File: src/rtl/tick_timeout_pkg.sv
// Shared types and defaults for the prescaled-tick timeout counter and its
// consumers in the AXI monitor.
package tick_timeout_pkg;

  typedef enum logic [1:0] {
    IDLE,
    COUNT,
    EXPIRED
  } tto_state_e;

  localparam int unsigned TtoDefaultCntWidth = 8;

endpackage

File: src/rtl/toggle_edge_detect.sv
// Two-flop edge detector that turns the prescaler's toggling level into a
// one-cycle tick. The tick is decoded from flops only.
module toggle_edge_detect #(
  parameter bit RisingOnly = 1'b0
) (
  input  logic clk_i,
  input  logic rst_i,
  input  logic level_i,
  output logic tick_o
);

  logic p_q;
  logic p_qq;

  always_ff @(posedge clk_i or posedge rst_i) begin
    if (rst_i) begin
      p_q  <= 1'b0;
      p_qq <= 1'b0;
    end else begin
      // NOTE: non-blocking assignments make p_qq take the old p_q, forming a
      // true two-stage shift; blocking here would collapse it into one stage.
      p_q  <= level_i;
      p_qq <= p_q;
    end
  end

  assign tick_o = RisingOnly ? (p_q & ~p_qq) : (p_q ^ p_qq);

endmodule

File: src/rtl/tick_timeout_counter.sv
// Counts prescaled ticks down from a loaded budget and raises a sticky
// timeout when the budget is exhausted. One instance guards one transaction.
module tick_timeout_counter
  import tick_timeout_pkg::*;
#(
  parameter int unsigned CntWidth   = TtoDefaultCntWidth,
  parameter bit          RisingOnly = 1'b0
) (
  input  logic                clk_i,
  input  logic                rst_i,
  input  logic                prescaled_i,
  input  logic                start_i,
  input  logic [CntWidth-1:0] budget_i,
  input  logic                stop_i,
  input  logic                clear_i,
  output logic                tick_o,
  output logic                busy_o,
  output logic                timeout_o,
  output logic [CntWidth-1:0] remaining_o
);

  tto_state_e          state_q;
  logic [CntWidth-1:0] remaining_q;
  logic                tick;

  toggle_edge_detect #(
    .RisingOnly(RisingOnly)
  ) u_edge (
    .clk_i  (clk_i),
    .rst_i  (rst_i),
    .level_i(prescaled_i),
    .tick_o (tick)
  );

  // A tick coinciding with stop or start is dropped by the priority order.
  always_ff @(posedge clk_i or posedge rst_i) begin
    if (rst_i) begin
      state_q     <= IDLE;
      remaining_q <= '0;
    end else begin
      unique case (state_q)
        IDLE: begin
          if (start_i) begin
            remaining_q <= budget_i;
            state_q     <= (budget_i == '0) ? EXPIRED : COUNT;
          end
        end
        COUNT: begin
          if (stop_i) begin
            state_q <= IDLE;
          end else if (start_i) begin
            remaining_q <= budget_i;
            state_q     <= (budget_i == '0) ? EXPIRED : COUNT;
          end else if (tick) begin
            // The 1->0 step leaves COUNT, so the decrement can never wrap.
            if (remaining_q <= CntWidth'(1)) begin
              remaining_q <= '0;
              state_q     <= EXPIRED;
            end else begin
              remaining_q <= remaining_q - CntWidth'(1);
            end
          end
        end
        EXPIRED: begin
          if (clear_i) begin
            state_q <= IDLE;
          end
        end
        default: state_q <= IDLE;
      endcase
    end
  end

  assign tick_o      = tick;
  assign busy_o      = (state_q == COUNT);
  assign timeout_o   = (state_q == EXPIRED);
  assign remaining_o = remaining_q;

endmodule

File: config.mk
export PLATFORM = asap7
export DESIGN_NAME = tick_timeout_counter
export DESIGN_NICKNAME = d
export VERILOG_FILES = /design/src/rtl/tick_timeout_pkg.sv /design/src/rtl/toggle_edge_detect.sv /design/src/rtl/tick_timeout_counter.sv
export SDC_FILE = /design/constraint.sdc
export NUM_CORES = 1
export LEC_CHECK = 0
export ABC_CLOCK_PERIOD_IN_PS = 430
export BUFFER_PORTS_ARGS = -buffer_cell BUFx2_ASAP7_75t_R
export CORE_ASPECT_RATIO = 0.75
export CORE_MARGIN = 1
export CORE_UTILIZATION = 45
export CORNER = TC
export DETAILED_ROUTE_END_ITERATION = 6
export PLACE_DENSITY = 0.67
export SLEW_MARGIN = 30
export SYNTH_ARGS = -nofsm -noshare
export SYNTH_HDL_FRONTEND = slang
export SYNTH_HIERARCHICAL = 1
export SYNTH_MINIMUM_KEEP_SIZE = 0
export SYNTH_SLANG_ARGS = --single-unit
File: constraint.sdc
# times in ps, capacitances in fF
create_clock -name clk_i -period 430 [get_ports clk_i]
set_input_delay 21.5 -clock clk_i [delete_from_list [all_inputs] [get_ports clk_i]]
set_output_delay 21.5 -clock clk_i [all_outputs]
set_load 10 [all_outputs]
Word-level counts from Yosys, hierarchy flattened. Cells that the tools add are included.

Flip-flop bits (word level): 12. Output and inout bits: 11. Word-level logic and storage cells: 34.

Muxes and demuxes: 14. Reduce and logical (&&, ||, !) cells: 5. Add/sub/neg operators: 1. Eq/ne operators: 8. Order comparisons: 1. Bitwise logic cells: 1.

Operator list (count): $mux 8 (5); $pmux 8 s2 (1); $mux 2 (7); $le 8x1->1 const B (1); $logic_not 8->1 (1); $reduce_and 4->1 (2); $sub 8x1->8 const B (1); $ne 2x2->1 const B (3); $pmux 2 s3 (1); $ne 4x3->1 const B (1); $ne 4x4->1 const B (1); $ne 3x3->1 const B (1); $eq 2x1->1 const B (1); $eq 2x2->1 const B (1); $logic_not 2->1 (1); $reduce_bool 2->1 (1); $xor 1x1->1 (1).

Logic depth before layout (Yosys ltp). Gate-level depths: netlist (run 1).

Depth in word-level cells: 6. Depth in mapped cells: 6.

Hierarchy. The synthesis (run 1) kept the hierarchy.

Modules (own cells, without submodules): tick_timeout_counter (area each 10.089 um^2, sequential area each 3.791 um^2, cells an instance 79, times used 1); toggle_edge_detect (area each 1.064 um^2, sequential area each 0.758 um^2, cells an instance 6, times used 1).

Worst setup path before layout (run 1). OpenSTA, ideal clock, no wires.

Path kind: register -> register. From: register u_edge.p_q. To: register remaining_q[7], in the netlist remaining_o[7]. Stages on the path, launching flop included: 6. Path slack: 166.6 ps. Data arrival time: 254.9 ps. Path buffers: 0. Cell sequence: DFFASRHQNx1 > XOR2x1 > AO21x1 > AND2x2 > OAI21x1 > AO32x1.

Longest elaborated chain between the ends: 3.

Ends and longest elaborated chain: start: declaration (line toggle_edge_detect.sv:12) `logic p_q;`; start signal: assignment (line toggle_edge_detect.sv:22) `p_q <= level_i;`; $xor 1x1->1 (line toggle_edge_detect.sv:27) `assign tick_o = RisingOnly ? (p_q & ~p_qq) : (p_q ^ p_qq);`; net tick_o (line tick_timeout_counter.sv:16) `output logic tick_o,`; $ne 3x3->1 (no source line); $reduce_and 4->1 (no source line); end signal: assignment (line tick_timeout_counter.sv:44) `remaining_q <= budget_i;`; end signal: assignment (line tick_timeout_counter.sv:52) `remaining_q <= budget_i;`; end signal: assignment (line tick_timeout_counter.sv:60) `remaining_q <= remaining_q - CntWidth'(1);`; end: declaration (line tick_timeout_counter.sv:23) `logic [CntWidth-1:0] remaining_q;`.

The timed path passes the listed nets, and every way through them passes these cells. A chain may end at the register's enable or synchronous reset.

Worst setup path in the final report (run 1).
From: register state_q[1]. To: register remaining_q[1], in the netlist remaining_o[1].

Longest elaborated chain between the ends: 3.

Ends and longest elaborated chain: start: declaration (line tick_timeout_counter.sv:22) `tto_state_e state_q;`; start signal: assignment (line tick_timeout_counter.sv:45) `state_q <= (budget_i == '0) ? EXPIRED : COUNT;`; start signal: assignment (line tick_timeout_counter.sv:53) `state_q <= (budget_i == '0) ? EXPIRED : COUNT;`; $eq 2x1->1 or $logic_not 2->1 (tied branches) (line tick_timeout_counter.sv:41) `unique case (state_q)`; $ne 3x3->1 (no source line) (tied with other cells); $reduce_and 4->1 (no source line).

Parallel ways exist; a longest one is shown, timed or not.

==> results of run 1 <==
-- registers in the layout (all words and copies together) (netlist names) --
signal       cells
remaining_o      8
state_q          2
u_edge/p_q       1
u_edge/p_qq      1
-- worst register-to-register path, stage by stage, from the launching register on --
cell,delay [ps]
DFFASRHQNx1,76
INVx1,30
OR3x1,71
NOR2x2,44
AO32x1,42
AO32x1,33
-- cell families after synthesis --
| group | Yosys count |
|---|---|
| compound gates | 30 |
| simple gates | 21 |
| buf+inv | 19 |
| flops | 12 |
| other cells | 2 |
| xor+xnor | 1 |
-- cell usage in the layout (no fill, tap or decap) --
master,synthesis,layout
AOI211x1,1,1
OA22x2,1,1
AND4x2,1,1
AO22x1,2,2
NOR2x2,1,1
TIEHIx1,2,12
OAI21x1,2,2
INVx1,17,17
AND4x1,2,2
XOR2x1,1,1
OA21x2,1,1
OR4x1,1,1
DFFASRHQNx1,12,12
AND2x2,5,5
OA33x2,1,1
AOI21x1,2,2
AO21x1,8,8
OR3x1,1,1
OA211x2,2,2
BUFx8,0,1
NOR2x1,2,2
AO32x1,9,9
BUFx2,0,31
OR2x2,1,1
AO221x1,1,1
NAND2x1,3,3
AND3x1,3,3
OR5x1,1,1
-- synth_stat cells, drive strengths merged --
master,instances,area share (%)
AO21,8,6.3
OA21,1,0.92
NAND2,3,2.4
AOI211,1,1.6
OR3,1,0.78
AND4,3,2.9
BUF,2,1.6
OAI21,2,2.1
OA211,2,2.1
AND2,5,3.9
OR2,1,0.78
AO22,2,2.4
OR4,1,0.92
AOI21,2,2.1
TIEHI,2,0.78
OR5,1,1.0
OA33,1,1.3
AO32,9,9.4
AO221,1,1.3
NOR2,3,2.9
AND3,3,2.4
DFFASRHQN,12,41
OA22,1,1.3
INV,17,6.7
XOR2,1,1.6
-- layout make-up --
class                      count  area, sq um
tie                           12        0.525
tap                           30        0.875
fill                         132         8.24
timing repair buffer          28         2.04
sequential                    12         4.55
inverter                      17        0.744
multi-input combinational     52         5.60
clock buffer                   4        0.394
-- report_power, final --
part           total, mW  internal, mW  switching (mW)
clock network     0.0263        0.0149          0.0114
registers         0.0678        0.0500          0.0178
logic              0.144        0.0496          0.0941
-- worst paths after layout --
| path | to | slack [ps] |
|---|---|---|
| setup reg to reg | remaining_o[1] | 132 |
| max in group asynchronous | state_q[0] | 396 |
| setup / recovery | remaining_o[1] | 132 |
| min in group asynchronous | u_edge/p_qq | 9 |
| hold / removal | remaining_o[7] | 2 |
| hold reg to reg | u_edge/p_qq | 60 |
-- metal layers --
metal	routed length (um)	vias to the layer above	GRT usage, %
M7	0	-	0
M6	0	0	0
M5	16	0	2.99
M4	26	19	2.92
M3	106	72	10.9
M2	89	493	15.5
M1	-	373	-
-- stage by stage --
stage                     power, mW  hold slack, ps  setup slack (ps)
after detailed placement      0.212            24.6               138
after floorplan               0.187            5.46               167
after global placement        0.211            24.3               144
after CTS                     0.238            1.91               137
after global routing          0.246           0.797               125
final                         0.238            1.97               132
==> results.md, run 1 <==
* TritonCTS clock tree: done
* Cell mode on critical path: AO32x1
* Worst Setup End Kind: flip-flop
* Initial Utilization at 48.6%
* Hold path startpoint: budget_i[7]
* Clk buf depth at 2
* Yosys warning count at 33
* Final #Nets at 140
* Grt ovf at 0
* Fin. Hold Viols at 0
* Cell variety after synth at 27
* Routed WL at 238 um
* Mapped cell area at 11.2 sq um
* Die W at 7.75 um
* Remaining DRCs at 0
* Worst slew margin at 59.4%
* Drt pass-1 iters at 4
* Total Routing Usage GR at 6.48%
* Die area at 48.9 sq um
* Tmin final at between 200 and 300 ps
* TritonCTS Buffers at 3
* Cell Count, Final, Fillers Out at 155
* Clk_skew at 2.99 ps
* Clk slew on worst S/H paths at roughly 24 ps
* Final setup viols at 0
* Worst slew pin tran at ~130 ps
* Crit path from: state_q[1]
* Final GP Congestion at 0.498
* Status: finished, final reports clean
* Sequential area share after synthesis at 40.8%
* DR vias at ~960
* Clock Sink Count at 12
* Cell count along the critical path at 5
* Max Cap Viol at 0
* Critical path's top delay family: simple AND/OR/NAND/NOR gates
* Xor and xnor area share after synthesis at 1.57%
* Cells along the critical path: INVx1 > OR3x1 > NOR2x2 > AO32x1 > AO32x1
* Fin crit share at 69.3%
* Placed instance count at around 150
* Largest net degree at the start of global routing at 18
* Adder-Cell Fraction of Synth Area at 0%
* Post-synthesis area per instance at 0.131 sq um
* Io pins at 25
* Violation count after the first detailed-route iteration at 26
* Instance area at placement at 14.0 sq um
* RSZ-0062 raised after global routing: false
* WP data required at 470 ps
* Core area at 23.0 sq um
* Cells after Synth at 85
* Clk root buf: BUFx2
* Port-buffer cells at 24
* Max Clk Rate at between 3000 and 4000 MHz
* Area grow syn2layout at 32.0%
* Cts hold-fix bufs at 4
* Htree depth at 1
* Die height at 6.31 um
* Post-layout util at 64.1%
* Post-route cell area at 14.7 sq um
* Crit path largest cell delay at 76 ps
* Seq cells post-synth at 12
* Simple-gate share of the synthesized area at approximately 18%
* Total negative setup slack at 0 ps
* Final Max Slew Viols at 0
* Site Rows at 15
* Critical path buffers and inverters at 1
* Antenna viol nets, final at 0
* Largest family of logic cells by synthesized area: compound AO/OA/AOI/OAI gates
* Worst Hold Depth at 2
* DP HPWL at between 150 and 200 um
* ANT cells at 0
* Vias in the first global route at between 900 and 1k
* WS Path Type: reg -> reg
* Setup Fix Bufs, Post-CTS at 0
* DR vias/cell at roughly 6.2
* Peak VDD IR at 5.97 mV
* HP Class: in -> reg
* Max FO, Critical Path at 17
* Crit start category: flip-flop
* Compound-Gate Fraction of Synth Area at a little under a third
* Critical path's slowest cell: DFFASRHQNx1
* Global-route wire length before repair at 410 um
* Worst skew pair latency at roughly 42 ps
* Crit Reg-Reg Startpoint: state_q[1]
* Power Density at ~16000 nW/um^2
* WP data arrival at about 340 ps
* Layout cell share with drive strength beyond 1 at 36.0%
* CTS resizes at 0
* Leak Pwr at 9.08 nW
* Cells on worst reg2reg path at 5
* Drt wl/cell at 1.54 um
No activity file was read; power rests on OpenSTA's default activity.
==> inputs of run 2 (changes only) <==
--- a/config.mk
+++ b/config.mk
@@ -5,7 +5,7 @@
 export SDC_FILE = /design/constraint.sdc
 export NUM_CORES = 1
 export LEC_CHECK = 0
-export ABC_CLOCK_PERIOD_IN_PS = 430
+export ABC_CLOCK_PERIOD_IN_PS = 280
 export BUFFER_PORTS_ARGS = -buffer_cell BUFx2_ASAP7_75t_R
 export CORE_ASPECT_RATIO = 0.75
 export CORE_MARGIN = 1
==> constraint.sdc (replaced) <==
# times in ps, capacitances in fF
create_clock -name clk_i -period 280 [get_ports clk_i]
set_input_delay 14 -clock clk_i [delete_from_list [all_inputs] [get_ports clk_i]]
set_output_delay 14 -clock clk_i [all_outputs]
set_load 10 [all_outputs]
==> run 2 against run 1 <==
Non-clock buffer count increased by 10. Die area unchanged. First-iteration DRC count decreased by 15%. Total power increased by 63%. Sequential power increased by 35%. Worst hold slack improved by 0.93 ps. Final cell count increased by 6.5%. Sequential share of layout area decreased by 1.7 points. Critical path type unchanged. Critical endpoint unchanged.
==> results.md, run 2 (synthesized netlist as in run 1, its figures left out) <==
* Status: finished, final reports clean
* Area grow syn2layout at 39.6%
* Area of the multi-input gates at 5.60 sq um
* Die W at slightly below 8 um
* Worst setup path end: remaining_o[1]
* Commonest non-fill, non-tap cells in the layout: BUFx2, INVx1, DFFASRHQNx1, TIEHIx1, AO32x1
* Drt pass-1 iters at 4
* Die area at 48.9 sq um
* Gr busiest metal: M2
* Worst slew pin tran at 82.5 ps
* Reg area at 4.55 sq um
* WS Path Type: reg -> reg
* M3 Use GR at 11.0%
* Grt ovf at 0
* Site Rows at 15
* Leak Pwr at between 10 and 15 nW
* # fillers at 137
* Initial Utilization at roughly 50%
* Max Clk Rate at 4070 MHz
* Cells along the critical path: AND4x1 > AND4x2 > NOR2x2 > AO32x1 > AO32x1
* Io pins at 25
* Clk slew on worst S/H paths at roughly 23 ps
* Clk buf depth at 2
* Crit path from: remaining_o[4]
* Worst R2R End: remaining_o[1]
* Final setup viols at 0
* Peak VDD IR at 9.31 mV
* Max Cap Viol at 0
* Power Density at 24900 nW/um^2
* Post-route cell area at ~16 sq um
* DP HPWL at 204 um
* Clk root buf: BUFx2
* Global-route wire length before repair at 414 um
* RSZ-0062 raised after global routing: false
* Placed instance count at 155
* Final Total Pwr at 388 uW
* Cells on worst reg2reg path at 5
* Total Routing Usage GR at 6.72%
* Core area at 23.0 sq um
* Reg-to-reg setup timing slack at around 34 ps
* GR Util M2 at 15.2%
* Worst Setup End Kind: flip-flop
* Clock Sink Count at 12
* CTS resizes at 0
* ANT cells at 0
* Routed WL at roughly 260 um
* Antenna viol nets, final at 0
* WP data required at 318 ps
* Critical path's slowest cell: DFFASRHQNx1
* Total negative setup slack at 0 ps
* M4 Track Usage GR at 4.03%
* DR vias at between 1k and 1.5k
* TritonCTS Buffers at 3
* Max reg flops at 8
* HP Class: in -> async
* Cell Count, Final, Fillers Out at 165
* Layout cell share with drive strength beyond 1 at 40.7%
* Commonest non-fill, non-tap cell in the layout: BUFx2
* Post-layout util at 67.8%
* Vias in the first global route at 965
* Remaining DRCs at 0
* Final GP Congestion at about 0.50
* Port-buffer cells at 24
* DR vias/cell at 6.10
* Final Max Slew Viols at 0
* Final #Nets at 150
* Crit path largest cell delay at 69 ps
* Crit Reg-Reg Startpoint: remaining_o[4]
* Instance area at placement at 14.7 sq um
* Htree depth at 1
* Tmin final at 246 ps
* Die height at roughly 6.3 um
* Max FO, Critical Path at 9
* Fin. Hold Viols at 0
* Crit start category: flip-flop
* WP data arrival at 283 ps
* Worst skew pair latency at 42 ps
* Drt wl/cell at 1.55 um
* TritonCTS clock tree: done
* Fin crit share at 87.7%
* Largest net degree at the start of global routing at 11
* Worst slew margin at 74.2%
* Violation count after the first detailed-route iteration at 22
* Clk_skew at 2.76 ps
* Cell mode on critical path: AO32x1
[run 2: cell types whose count changed in the layout (fill, tap and decap cells not counted)]
cell	before	now
BUFx2	31	33
BUFx3	0	8
[run 2: area by class of cell]
class / instances / area share [%]
Tie cell: 12 / 3.37
Inverter: 17 / 4.78
Sequential cell: 12 / 29.2
Tap cell: 30 / 5.62
Multi-Input combinational cell: 52 / 36.0
Clock buffer: 4 / 2.53
Timing Repair Buffer: 38 / 18.5
[run 2: through the flow]
step | hold slack [ps] | worst slack [ps]
after floorplan | -2.04 | 16.6
after CTS | 0.877 | 33.6
final | 2.90 | 34.5
after global routing | 1.25 | 26.9
after detailed placement | 17.1 | 38.3
after global placement | 16.7 | 40.8
[run 2: repair_timing]
action / CTS / global route
setup buffers: 0 / 0
endpoints found under the hold margin: 15 / 0
hold buffers: 6 / 0
[run 2: worst min-delay path by stage]
stage / depth (start not counted) / to / slack (ps) / startpoint
2_1_floorplan: 1 / u_edge/p_q / -2 / rst_i
3_3_place_gp: 2 / u_edge/p_q / 17 / rst_i
3_5_place_dp: 2 / u_edge/p_q / 17 / rst_i
4_1_cts: 4 / u_edge/p_qq / 0.9 / rst_i
5_1_grt: 4 / u_edge/p_qq / 1 / rst_i
6_report: 4 / u_edge/p_qq / 3 / rst_i
[run 2: layer usage]
layer / wire, um / part of all wire (%)
M2: 96 / 38
M3: 105 / 41
M7: 0 / 0
M5: 20 / 7.8
M4: 34 / 13
M6: 0 / 0
[run 2: where the power goes]
part / switching, mW / total (mW) / internal [mW]
Combinational: 0.163 / 0.256 / 0.0931
Sequential: 0.0148 / 0.0915 / 0.0767
Clock: 0.0174 / 0.0403 / 0.0228
[run 2: critical path, delay by kind of cell, from the launching register on]
family	cells	cell delay [ps]
compound gates	2	67
flops	1	69
simple gates	3	105
==> inputs of run 3 (changes only) <==
--- a/config.mk
+++ b/config.mk
@@ -6,9 +6,7 @@
 export NUM_CORES = 1
 export LEC_CHECK = 0
 export ABC_CLOCK_PERIOD_IN_PS = 280
-export BUFFER_PORTS_ARGS = -buffer_cell BUFx2_ASAP7_75t_R
-export CORE_ASPECT_RATIO = 0.75
-export CORE_MARGIN = 1
+export BUFFER_PORTS_ARGS = -buffer_cell BUFx4_ASAP7_75t_R
 export CORE_UTILIZATION = 45
 export CORNER = TC
 export DETAILED_ROUTE_END_ITERATION = 6
==> run 3 against run 2 <==
Critical path depth up 1. Combinational power is 5% higher. Flip-flop and latch count stayed put. Register-to-register slack lost 10 ps. Worst hold slack worse by 0.17 ps. Setup slack got worse by 10 ps. Non-clock buffer count is 2 lower. Sequential share of layout area shrank 1.4 points. Critical endpoint is now state_q[1]. Largest power group unchanged. Highest routed layer unchanged.
==> results.md, run 3 (synthesized netlist as in run 1, its figures left out) <==
* Die height at roughly 7.0 um
* Max reg flops at 8
* Leak Pwr at around 11 nW
* Sequential Power Share at a little under a quarter
* TritonCTS Buffers at 3
* Max Cap Viol at 0
* Clk root buf: BUFx2
* Global-route wire length before repair at 411 um
* Die W at 6.98 um
* Fin. Hold Viols at 0
* Final setup viols at 0
* Critical path buffers and inverters at 3
* Htree depth at 1
* Max FO, Critical Path at 9
* RSZ-0062 raised after global routing: false
* Cts hold-fix bufs at 5
* Clk buf depth at 2
* WHS at roughly 2.7 ps
* Remaining DRCs at 0
* Worst skew pair latency at 41 ps
* Max Clk Rate at 3910 MHz
* Final GP Congestion at roughly 0.5
* Initial Utilization at 46.7%
* Grt ovf at 0
* Cell mode on critical path: INVx1
* Routed WL at 250 um
* HP Class: in -> reg
* Final #Nets at 148
* Worst Setup End Kind: flip-flop
* DR vias at 1006
* Critical path's slowest cell: DFFASRHQNx1
* Setup Fix Bufs, Post-CTS at 0
* Drt pass-1 iters at 2
* Site Rows at 18
* Final Max Slew Viols at 0
* Violation count after the first detailed-route iteration at 43
* Clk_skew at around 2.7 ps
* Total Routing Usage GR at between 6 and 7%
* Crit path largest cell delay at roughly 64 ps
* Area grow syn2layout at 46.5%
* Die area at approximately 49 sq um
* Power Density at 24500 nW/um^2
* Critical path's top delay family: buffers and inverters
* Layout cell share with drive strength beyond 1 at 39.8%
* TritonCTS clock tree: done
* Clock Sink Count at 12
* Drt wl/cell at roughly 1.5 um
* Clock power share at 10.0%
* DP HPWL at 201 um
* Commonest non-fill, non-tap cell in the layout: BUFx4
* Cells along the critical path: INVx1 > OR3x1 > BUFx6f > AOI211x1 > OA33x2 > INVx1
* Peak VDD IR at 11.7 mV
* Sw Share at 48.2%
* Tmin final at 256 ps
* Crit start category: flip-flop
* Worst slew margin at 72.2%
* WP data arrival at 283 ps
* Largest net degree at the start of global routing at 11
* Status: finished, final reports clean
* Psw at 193 uW
* WS Path Type: reg -> reg
* Antenna viol nets, final at 0
* Fin crit share at approximately 91%
* Commonest non-fill, non-tap cells in the layout: BUFx4, INVx1, DFFASRHQNx1, TIEHIx1, AO32x1
* Total negative setup slack at 0 ps
* Io pins at 25
* WP data required at 307 ps
* Vias in the first global route at 1010
* Final Total Pwr at roughly 400 uW
* Combinational share of power at 67.3%
* Core area at 23.9 sq um
* Pint at 207 uW
* DR vias/cell at 5.95
* Clk slew on worst S/H paths at 23 ps
* ANT cells at 0
* Worst slew pin tran at 89.0 ps
* CTS resizes at 0
* Port-buffer cells at 24
## run 3: cell types whose count changed in the layout (fill, tap and decap cells not counted)
cell and change:
BUFx2 -25, BUFx3 -2, BUFx4 +24, BUFx6f +1
## run 3: path summary, 6_finish.rpt
path                              from        endpoint  slack [ps]  cells past startpoint
setup / recovery            state_q[1]      state_q[1]          24                      6
hold / removal             budget_i[7]  remaining_o[7]           3                      2
setup reg to reg            state_q[1]      state_q[1]          24                      6
hold reg to reg             u_edge/p_q     u_edge/p_qq          59                      1
max in group asynchronous        rst_i  remaining_o[3]         244                      3
min in group asynchronous        rst_i     u_edge/p_qq           9                      4
## run 3: layout make-up
type / count / area (sq um)
inverters: 17 / 0.744
well taps: 36 / 1.05
fillers: 145 / 7.54
tie cells: 12 / 0.525
repair buffers: 36 / 3.48
clock buffers: 4 / 0.394
multi-input cells: 52 / 5.60
flip-flops and latches: 12 / 4.55
## run 3: layer usage
metal,wire length (um),vias to the layer above,track usage (%)
M7,0,-,0
M6,0,0,0
M5,18,0,3.57
M4,27,22,2.55
M3,121,85,13.6
M2,82,510,12.7
M1,-,389,-
## run 3: stage by stage
| step | setup slack (ps) | cells | cell area [sq um] | utilization [%] |
|---|---|---|---|---|
| floorplan | 16.6 | 95 | 11.6 | - |
| global placement | 32.3 | 160 | 15.6 | 65.3 |
| detailed placement | 29.8 | 160 | 15.6 | 65.3 |
| CTS | 27.8 | 169 | 16.3 | 68.4 |
| global route | 17.4 | 169 | 16.3 | 68.4 |
| finish | 24.5 | 169 | 16.3 | 68.4 |
## run 3: power by group through the flow
stage | combinational, mW | sequential, mW | clock [mW]
after floorplan | 0.186 | 0.101 | 0
after global placement | 0.267 | 0.0928 | 0
after detailed placement | 0.268 | 0.0928 | 0
after CTS | 0.269 | 0.0915 | 0.0409
after global routing | 0.279 | 0.0928 | 0.0424
final | 0.269 | 0.0913 | 0.0399
